[src/rtl/ctrl_pkg.sv]
`default_nettype none
// ============================================================================
//  Module      : ctrl_pkg
//  Description : Shared definitions for the multicycle main controller:
//                state encodings, instruction-class codes and the
//                datapath mux select values.
//  Revision    : 1.0 - initial release
// ============================================================================
package ctrl_pkg;

    // Main controller states; codes 11-15 are unused.
    typedef enum logic [3:0] {
        S_FETCH    = 4'd0,
        S_DECODE   = 4'd1,
        S_MEMADR   = 4'd2,
        S_MEMRD    = 4'd3,
        S_MEMWB    = 4'd4,
        S_MEMWR    = 4'd5,
        S_EXECUTER = 4'd6,
        S_EXECUTEI = 4'd7,
        S_ALUWB    = 4'd8,
        S_BRANCH   = 4'd9,
        S_UNKNOWN  = 4'd10
    } state_t;

    // Instruction class, Instr[27:26]; 2'b11 is undefined.
    localparam logic [1:0] OP_DP  = 2'b00;
    localparam logic [1:0] OP_MEM = 2'b01;
    localparam logic [1:0] OP_BR  = 2'b10;

    // ALU operand B select.
    localparam logic [1:0] SRCB_REG  = 2'b00;
    localparam logic [1:0] SRCB_IMM  = 2'b01;
    localparam logic [1:0] SRCB_FOUR = 2'b10;

    // Result bus select.
    localparam logic [1:0] RES_ALUOUT = 2'b00;
    localparam logic [1:0] RES_DATA   = 2'b01;
    localparam logic [1:0] RES_ALU    = 2'b10;

endpackage : ctrl_pkg
`default_nettype wire

[src/rtl/main_ctrl_outdec.sv]
`default_nettype none
// ============================================================================
//  Module      : main_ctrl_outdec
//  Description : Pure state-to-output decode for the main controller.
//                Illegal state codes decode to all-zero outputs.
//  Revision    : 1.0 - initial release
// ============================================================================
module main_ctrl_outdec
    import ctrl_pkg::*;
(
    input  state_t     state,
    output logic       IRWrite,
    output logic       AdrSrc,
    output logic       ALUSrcA,
    output logic [1:0] ALUSrcB,
    output logic [1:0] ResultSrc,
    output logic       NextPC,
    output logic       RegW,
    output logic       MemW,
    output logic       Branch,
    output logic       ALUOp
);

    // Moore decode: every output is a function of the state only.
    always_comb begin
        IRWrite   = 1'b0;
        AdrSrc    = 1'b0;
        ALUSrcA   = 1'b0;
        ALUSrcB   = SRCB_REG;
        ResultSrc = RES_ALUOUT;
        NextPC    = 1'b0;
        RegW      = 1'b0;
        MemW      = 1'b0;
        Branch    = 1'b0;
        ALUOp     = 1'b0;
        case (state)
            S_FETCH: begin
                ALUSrcA   = 1'b1;
                ALUSrcB   = SRCB_FOUR;
                ResultSrc = RES_ALU;
                IRWrite   = 1'b1;
                NextPC    = 1'b1;
            end
            S_DECODE: begin
                // PC+8 is formed here for use as R15 in later states.
                ALUSrcA   = 1'b1;
                ALUSrcB   = SRCB_FOUR;
                ResultSrc = RES_ALU;
            end
            S_MEMADR: begin
                ALUSrcB   = SRCB_IMM;
            end
            S_MEMRD: begin
                AdrSrc    = 1'b1;
            end
            S_MEMWB: begin
                ResultSrc = RES_DATA;
                RegW      = 1'b1;
            end
            S_MEMWR: begin
                AdrSrc    = 1'b1;
                MemW      = 1'b1;
            end
            S_EXECUTER: begin
                ALUOp     = 1'b1;
            end
            S_EXECUTEI: begin
                ALUSrcB   = SRCB_IMM;
                ALUOp     = 1'b1;
            end
            S_ALUWB: begin
                RegW      = 1'b1;
            end
            S_BRANCH: begin
                ALUSrcB   = SRCB_IMM;
                ResultSrc = RES_ALU;
                Branch    = 1'b1;
            end
            default: begin
                // S_UNKNOWN and unreachable codes keep the all-zero defaults.
            end
        endcase
    end

endmodule : main_ctrl_outdec
`default_nettype wire

[src/rtl/main_ctrl_fsm.sv]
`default_nettype none
// ============================================================================
//  Module      : main_ctrl_fsm
//  Description : Multicycle main control FSM. Sequences each instruction
//                through fetch/decode/execute/memory/writeback and issues
//                the unconditioned write requests for the condition logic.
//  Revision    : 1.0 - initial release
// ============================================================================
module main_ctrl_fsm
    import ctrl_pkg::*;
#(
    parameter int STATE_W = 4
) (
    input  logic               clk,
    input  logic               reset,
    input  logic [1:0]         Op,
    input  logic [5:0]         Funct,
    output logic               IRWrite,
    output logic               AdrSrc,
    output logic               ALUSrcA,
    output logic [1:0]         ALUSrcB,
    output logic [1:0]         ResultSrc,
    output logic               NextPC,
    output logic               RegW,
    output logic               MemW,
    output logic               Branch,
    output logic               ALUOp,
    output logic [STATE_W-1:0] State
);

    state_t r_state;
    state_t w_stateNext;

    // Funct[4:1] belong to the ALU decoder, not to sequencing.
    logic w_unusedFunct;
    assign w_unusedFunct = ^Funct[4:1];

    // State register; reset drops straight back to FETCH, abandoning any
    // write that was pending.
    always_ff @(posedge clk or negedge reset) begin
        if (!reset) begin
            r_state <= S_FETCH;
        end else begin
            r_state <= w_stateNext;
        end
    end

    // Next-state logic; Op/Funct are only looked at in DECODE and MEMADR.
    always_comb begin
        w_stateNext = S_FETCH;
        case (r_state)
            S_FETCH:    w_stateNext = S_DECODE;
            S_DECODE: begin
                case (Op)
                    OP_MEM:  w_stateNext = S_MEMADR;
                    OP_DP:   w_stateNext = Funct[5] ? S_EXECUTEI : S_EXECUTER;
                    OP_BR:   w_stateNext = S_BRANCH;
                    default: w_stateNext = S_UNKNOWN;
                endcase
            end
            S_MEMADR:   w_stateNext = Funct[0] ? S_MEMRD : S_MEMWR;
            S_MEMRD:    w_stateNext = S_MEMWB;
            S_EXECUTER: w_stateNext = S_ALUWB;
            S_EXECUTEI: w_stateNext = S_ALUWB;
            default:    w_stateNext = S_FETCH;
        endcase
    end

    main_ctrl_outdec u_outdec (
        .state     (r_state),
        .IRWrite   (IRWrite),
        .AdrSrc    (AdrSrc),
        .ALUSrcA   (ALUSrcA),
        .ALUSrcB   (ALUSrcB),
        .ResultSrc (ResultSrc),
        .NextPC    (NextPC),
        .RegW      (RegW),
        .MemW      (MemW),
        .Branch    (Branch),
        .ALUOp     (ALUOp)
    );

    assign State = STATE_W'(r_state);

endmodule : main_ctrl_fsm
`default_nettype wire

[config.mk]
export PLATFORM = ihp-sg13g2
export DESIGN_NAME = main_ctrl_fsm
export DESIGN_NICKNAME = d
export VERILOG_FILES = /design/src/rtl/ctrl_pkg.sv /design/src/rtl/main_ctrl_outdec.sv /design/src/rtl/main_ctrl_fsm.sv
export SDC_FILE = /design/constraint.sdc
export NUM_CORES = 1
export LEC_CHECK = 0
export ABC_AREA = 1
export BUFFER_PORTS_ARGS = -buffer_cell sg13g2_buf_4
export CORE_AREA = 20 20 83 86
export DETAILED_ROUTE_END_ITERATION = 12
export DIE_AREA = 0 0 103 106
export PLACE_DENSITY = 0.4
export SETUP_SLACK_MARGIN = 0.5
export SLEW_MARGIN = 20
export SYNTH_ARGS = -nofsm -noshare
export SYNTH_HDL_FRONTEND = slang
export SYNTH_SLANG_ARGS = --single-unit
[constraint.sdc]
create_clock -name clk -period 1 [get_ports clk]
set_clock_uncertainty 0.15 [all_clocks]
set_input_delay 0.2 -clock clk [delete_from_list [all_inputs] [get_ports clk]]
set_output_delay 0.2 -clock clk [all_outputs]
set_load 0.02 [all_outputs]
==> flow_summary.yaml, run 1 <==
status:
  outcome: "complete, but fails checks"
  violations: "negative setup slack"
clock_network:
  cts_max_level: 1
  ctsHoldBuffers: 0
  clk_latency_ns: 0.14
  clkTransAtPathRegs_ns: 0.03
  cts.sinks: 4
  cts_tree: "built"
  cts_buffers: 3
  clockBufferDepth: 2
  cts_root_buf: "buf_2"
sta:
  worst_slew_pin_slew_ns: 0.118
  drv_fanout: 0
  layout_min_cycle_time_ns: 1.11
  maxSlewViolCount: 0
  slew_headroom_pct: 95.3
  fmax_mhz: 903
  whs_ns: 0.0967
  hold_violations: 0
  fin_crit_sh_pct: 111
  setup_violations: 12
  rsz0062_at_grt: "yes"
  setup_ws_ns: -0.107
routing:
  wire_per_inst_um: 20.7
  metal4_wirelength_um: 4
  vias: 406
  avgViaCountPerCell: 4.72
  drt_iter0_drc: 13
  drt_first_pass_iters: 2
  wl_metal3_um: 845
  post-route-drc-count: 0
  routed_wl_um: 1780
  ant_nets: 0
  drt-metal2-wl_um: 930
final_layout:
  final_cell_mix: "buf_4, buf_8, buf_1"
  layout.nets: 98
  final_util_pct: 31.2
  largest_reg_flops: 4
  diodes: 0
  area_growth_pct: 124
  drive_above_1_share_pct: 64.0
  layout_commonest_cell: "buf_4"
  final.fill_count: 264
  postLayoutCellArea_um2: 1180
  register_area_um2: 203
  multiInputGateArea_um2: 307
synth:
  ys_seq_area_share_pct: 37.2
  synth_cells: 46
  synth.avg_cell_area_um2: 11.4
  syn-num-nets: 56
  synth-seq-cells: 4
  mappedNetlistArea_um2: 526
  yosys_warnings: 1
  synthDistinctLibCells: 12
floorplanning:
  tap-cell-count: 0
  die_w_um: 103
  io_pins: 26
  die_h_um: 106
  die_area_um2: 10900
  start_util_pct: 13.9
  num_rows: 16
  fp.coreArea_um2: 3770
placed_design:
  io_buffers: 21
  gp_congestion: 0.494
  dpl.hpwl_um: 1350
  dpl-instance-area_um2: 891
setup_path:
  cp-start-kind: "register"
  crit_start: "State[3]$_DFF_PN0_"
  path_class: "register to output port"
  cp-endpoint: "ALUSrcB[1]"
  cp_max_fo: 4
  required_ns: 0.65
  endpoint_kind: "output port"
  critPathMaxStageDelay_ns: 0.20
  worstPathArrival_ns: 0.76
  worstReg2RegStart: "State[0]$_DFF_PN0_"
  ff2ff_path_depth: 6
  r2r-end: "State[2]$_DFF_PN0_"
  crit_path_cell_trace: "nor2_2 > nand2_2 > buf_1 > inv_2 > buf_4"
  critPathSlowestCell: "dfrbpq_2"
  r2r_setup_slack_ns: 0.08
global_routing:
  grt_use_total_pct: 2.34
  grt_pass1_vias: 435
  antenna_found_initial: 0
  grt_max_degree: 8
  grt_pass1_wl_um: 2610
  overflow: 0
worst_hold_path:
  hold_path.class: "input pin to async pin"
flow_run:
  maxCapViolCount: 0
power:
  p_leak_nw: 174
  total_power_w: 0.00205
  pwr_density_cell_nw_per_um2: 1740
  peakVddDrop_mv: 7.06
==> power breakdown <==
part | internal (W) | switching [W] | total (W)
Sequential | 0.000340 | 0.0000626 | 0.000403
Combinational | 0.000868 | 0.000685 | 0.00155
Clock | 0.0000584 | 0.0000398 | 0.0000984
==> worst max-delay path: cells and delay by family, from the launching register on <==
kind / cells / cell delay, ns
flops: 1 / 0.20
simple gates: 2 / 0.21
buf+inv: 3 / 0.21
==> repair_timing <==
item | 4_1_cts | 5_1_grt
pin swaps | 9 | 4
setup buffers | 5 | 8
setup endpoints to repair | 20 | 20
resized for setup | 17 | 9
==> area by class of cell <==
class / count / area share, %
Timing Repair Buffer: 39 / 49.5
Multi-Input combinational cell: 32 / 26.0
Sequential cell: 4 / 17.3
Inverter: 8 / 4.93
Clock buffer: 3 / 2.31
==> kinds of logic after synthesis <==
group	count (synthesis)	share of synthesized area, %
DFF	4	37.2
and+or+nand+nor	28	44.5
buffers and inverters	10	11.4
AOI/OAI and AO/OA	4	6.90
==> how the worst min path moves through the flow <==
stage / start / to / depth (start not counted)
final: reset / State[3]$_DFF_PN0_ / 1
after floorplan: reset / State[0]$_DFF_PN0_ / 0
after detailed placement: State[0]$_DFF_PN0_ / State[0]$_DFF_PN0_ / 3
after global routing: reset / State[1]$_DFF_PN0_ / 1
after CTS: reset / State[2]$_DFF_PN0_ / 1
after global placement: State[0]$_DFF_PN0_ / State[1]$_DFF_PN0_ / 3
==> cell usage after synthesis <==
master    count  area (um^2)
nand2_1      10         72.6
inv_1         7         38.1
nand3_1       6         54.4
nor2_1        5         36.3
dfrbpq_1      4          196
o21ai_1       4         36.3
nor2b_1       3         27.2
buf_1         2         14.5
nor2_2        2         21.8
inv_2         1         7.26
nand2_2       1         10.9
nand4_1       1         10.9
==> per-stage QoR <==
stage	TNS (ns)	setup slack, ns	instances
6_report	-0.993	-0.107	86
5_1_grt	-1.74	-0.180	86
4_1_cts	-1.06	-0.124	78
3_5_place_dp	0	0.0259	70
3_3_place_gp	0	0.0130	70
2_1_floorplan	-0.0491	-0.0335	46
==> layer usage <==
layer	vias up	global-route usage, %	part of all wire (%)
Metal5	-	0	0
Metal4	0	0	0.22
Metal3	2	4.11	47
Metal2	178	5.43	52
Metal1	226	-	-
Note: power is estimated with default switching activity, not from simulation.
==> run 2: changes to the inputs <==
Settings changed: CELL_PAD_IN_SITES_DETAIL_PLACEMENT set to 0, CELL_PAD_IN_SITES_GLOBAL_PLACEMENT set to 1, PLACE_DENSITY 0.4 to 0.51.
==> flow_summary.yaml, run 2 (same netlist as run 1, synthesis figures left out) <==
final_layout:
  largest_reg_flops: 4
  diodes: 0
  layout_commonest_cell: "buf_8"
  final_cell_mix: "buf_8, buf_4, buf_1"
  drive_above_1_share_pct: 62.4
  area_growth_pct: 133
  final.fill_count: 261
  register_area_um2: 203
  multiInputGateArea_um2: 303
  layout.nets: 97
floorplanning:
  fp.coreArea_um2: 3770
  io_pins: 26
  start_util_pct: 13.9
  die_area_um2: 10900
  die_h_um: 106
  num_rows: 16
  tap-cell-count: 0
  die_w_um: 103
clock_network:
  cts.sinks: 4
  clockBufferDepth: 2
  cts_root_buf: "buf_2"
  cts_tree: "built"
  cts_max_level: 1
  clk_latency_ns: 0.14
  clkTransAtPathRegs_ns: 0.03
  cts_buffers: 3
  ctsHoldBuffers: 0
setup_path:
  worstPathArrival_ns: 0.75
  path_class: "register to output port"
  required_ns: 0.65
  critPathSlowestCell: "dfrbpq_2"
  critPathMaxStageDelay_ns: 0.21
  critPathTopFamily: "flip-flops"
  cp_max_fo: 3
  path_buf_inv: 2
  crit_path_cell_trace: "inv_4 > nor2_2 > nand2_2 > o21ai_1 > buf_4"
  endpoint_kind: "output port"
  cp-start-kind: "register"
routing:
  avgViaCountPerCell: 4.67
  wire_per_inst_um: 20.2
  metal4_wirelength_um: 0
  ant_nets: 0
  highest_layer: "Metal3"
  drt_iter0_drc: 18
  post-route-drc-count: 0
  drt-metal2-wl_um: 953
  wl_metal3_um: 765
  routed_wl_um: 1720
  vias: 397
  drt_first_pass_iters: 2
placed_design:
  io_buffers: 21
  dpl.hpwl_um: 1350
  pre_cts_slack_ns: 0.0241
  gp_congestion: 0.512
global_routing:
  grt_pass1_vias: 417
  overflow: 0
  grt_max_degree: 7
  grt_pass1_wl_um: 2610
  antenna_found_initial: 0
  grt_use_total_pct: 2.38
power:
  p_leak_nw: 173
  pwr_density_cell_nw_per_um2: 1730
  peakVddDrop_mv: 10.6
sta:
  slew_headroom_pct: 94.9
  rsz0062_at_grt: "yes"
  fin_tns_setup_ns: -0.792
  layout_min_cycle_time_ns: 1.10
  drv_fanout: 0
  worst_slew_pin_slew_ns: 0.128
  fmax_mhz: 910
  maxSlewViolCount: 0
  whs_ns: 0.0912
  hold_violations: 0
  setup_ws_ns: -0.0989
  fin_crit_sh_pct: 110
  setup_violations: 12
flow_run:
  maxCapViolCount: 0
status:
  violations: "negative setup slack"
  outcome: "complete, but fails checks"
worst_hold_path:
  hold_path.class: "input pin to register"
## run 2: final cells by class
cell class                      instances  share of cell area, %
Inverter                                8                   4.74
Sequential cell                         4                   16.6
Multi-Input combinational cell         32                   24.7
Timing Repair Buffer                   38                   51.7
Clock buffer                            3                   2.22
## run 2: final timing paths
check / startpoint / end / slack [ns] / cells after the start
min in group asynchronous: reset / State[2]$_DFF_PN0_ / 0.10 / 1
max in group asynchronous: reset / State[1]$_DFF_PN0_ / 0.58 / 1
worst max-delay path: State[0]$_DFF_PN0_ / AdrSrc / -0.1 / 5
worst min register to register: State[0]$_DFF_PN0_ / State[2]$_DFF_PN0_ / 0.29 / 3
worst min-delay path: Funct[0] / State[1]$_DFF_PN0_ / 0.09 / 3
worst max register to register: State[2]$_DFF_PN0_ / State[3]$_DFF_PN0_ / 0.11 / 5
## run 2: layer usage
layer | vias up | global-route usage (%)
Metal5 | - | 0
Metal4 | 0 | 0
Metal3 | 0 | 3.62
Metal2 | 173 | 6.30
Metal1 | 224 | -
## run 2: timing repair
item	in CTS	in global routing
setup buffers	7	4
gates resized for setup	20	7
setup endpoints to repair	20	20
pin swaps	7	5
## run 2: worst min-delay path: stages
cell     delay, ns
buf_4         0.06
nand4_1       0.04
nand2_1       0.04
## run 2: power by group
group | total (W) | internal, W | switching [W]
combinational | 0.00162 | 0.000942 | 0.000679
clock | 0.0000981 | 0.0000584 | 0.0000395
sequential | 0.000405 | 0.000340 | 0.0000643
total | 0.00212 | 0.00134 | 0.000783
## run 2: through the flow
stage	area [um^2]	instances	utilization [%]	total power, W
6_report	1220	85	32.5	0.00212
5_1_grt	1220	85	32.5	0.00228
4_1_cts	1150	81	30.4	0.00199
3_5_place_dp	898	71	23.8	0.00150
3_3_place_gp	898	71	23.8	0.00150
2_1_floorplan	568	46	-	0.000967
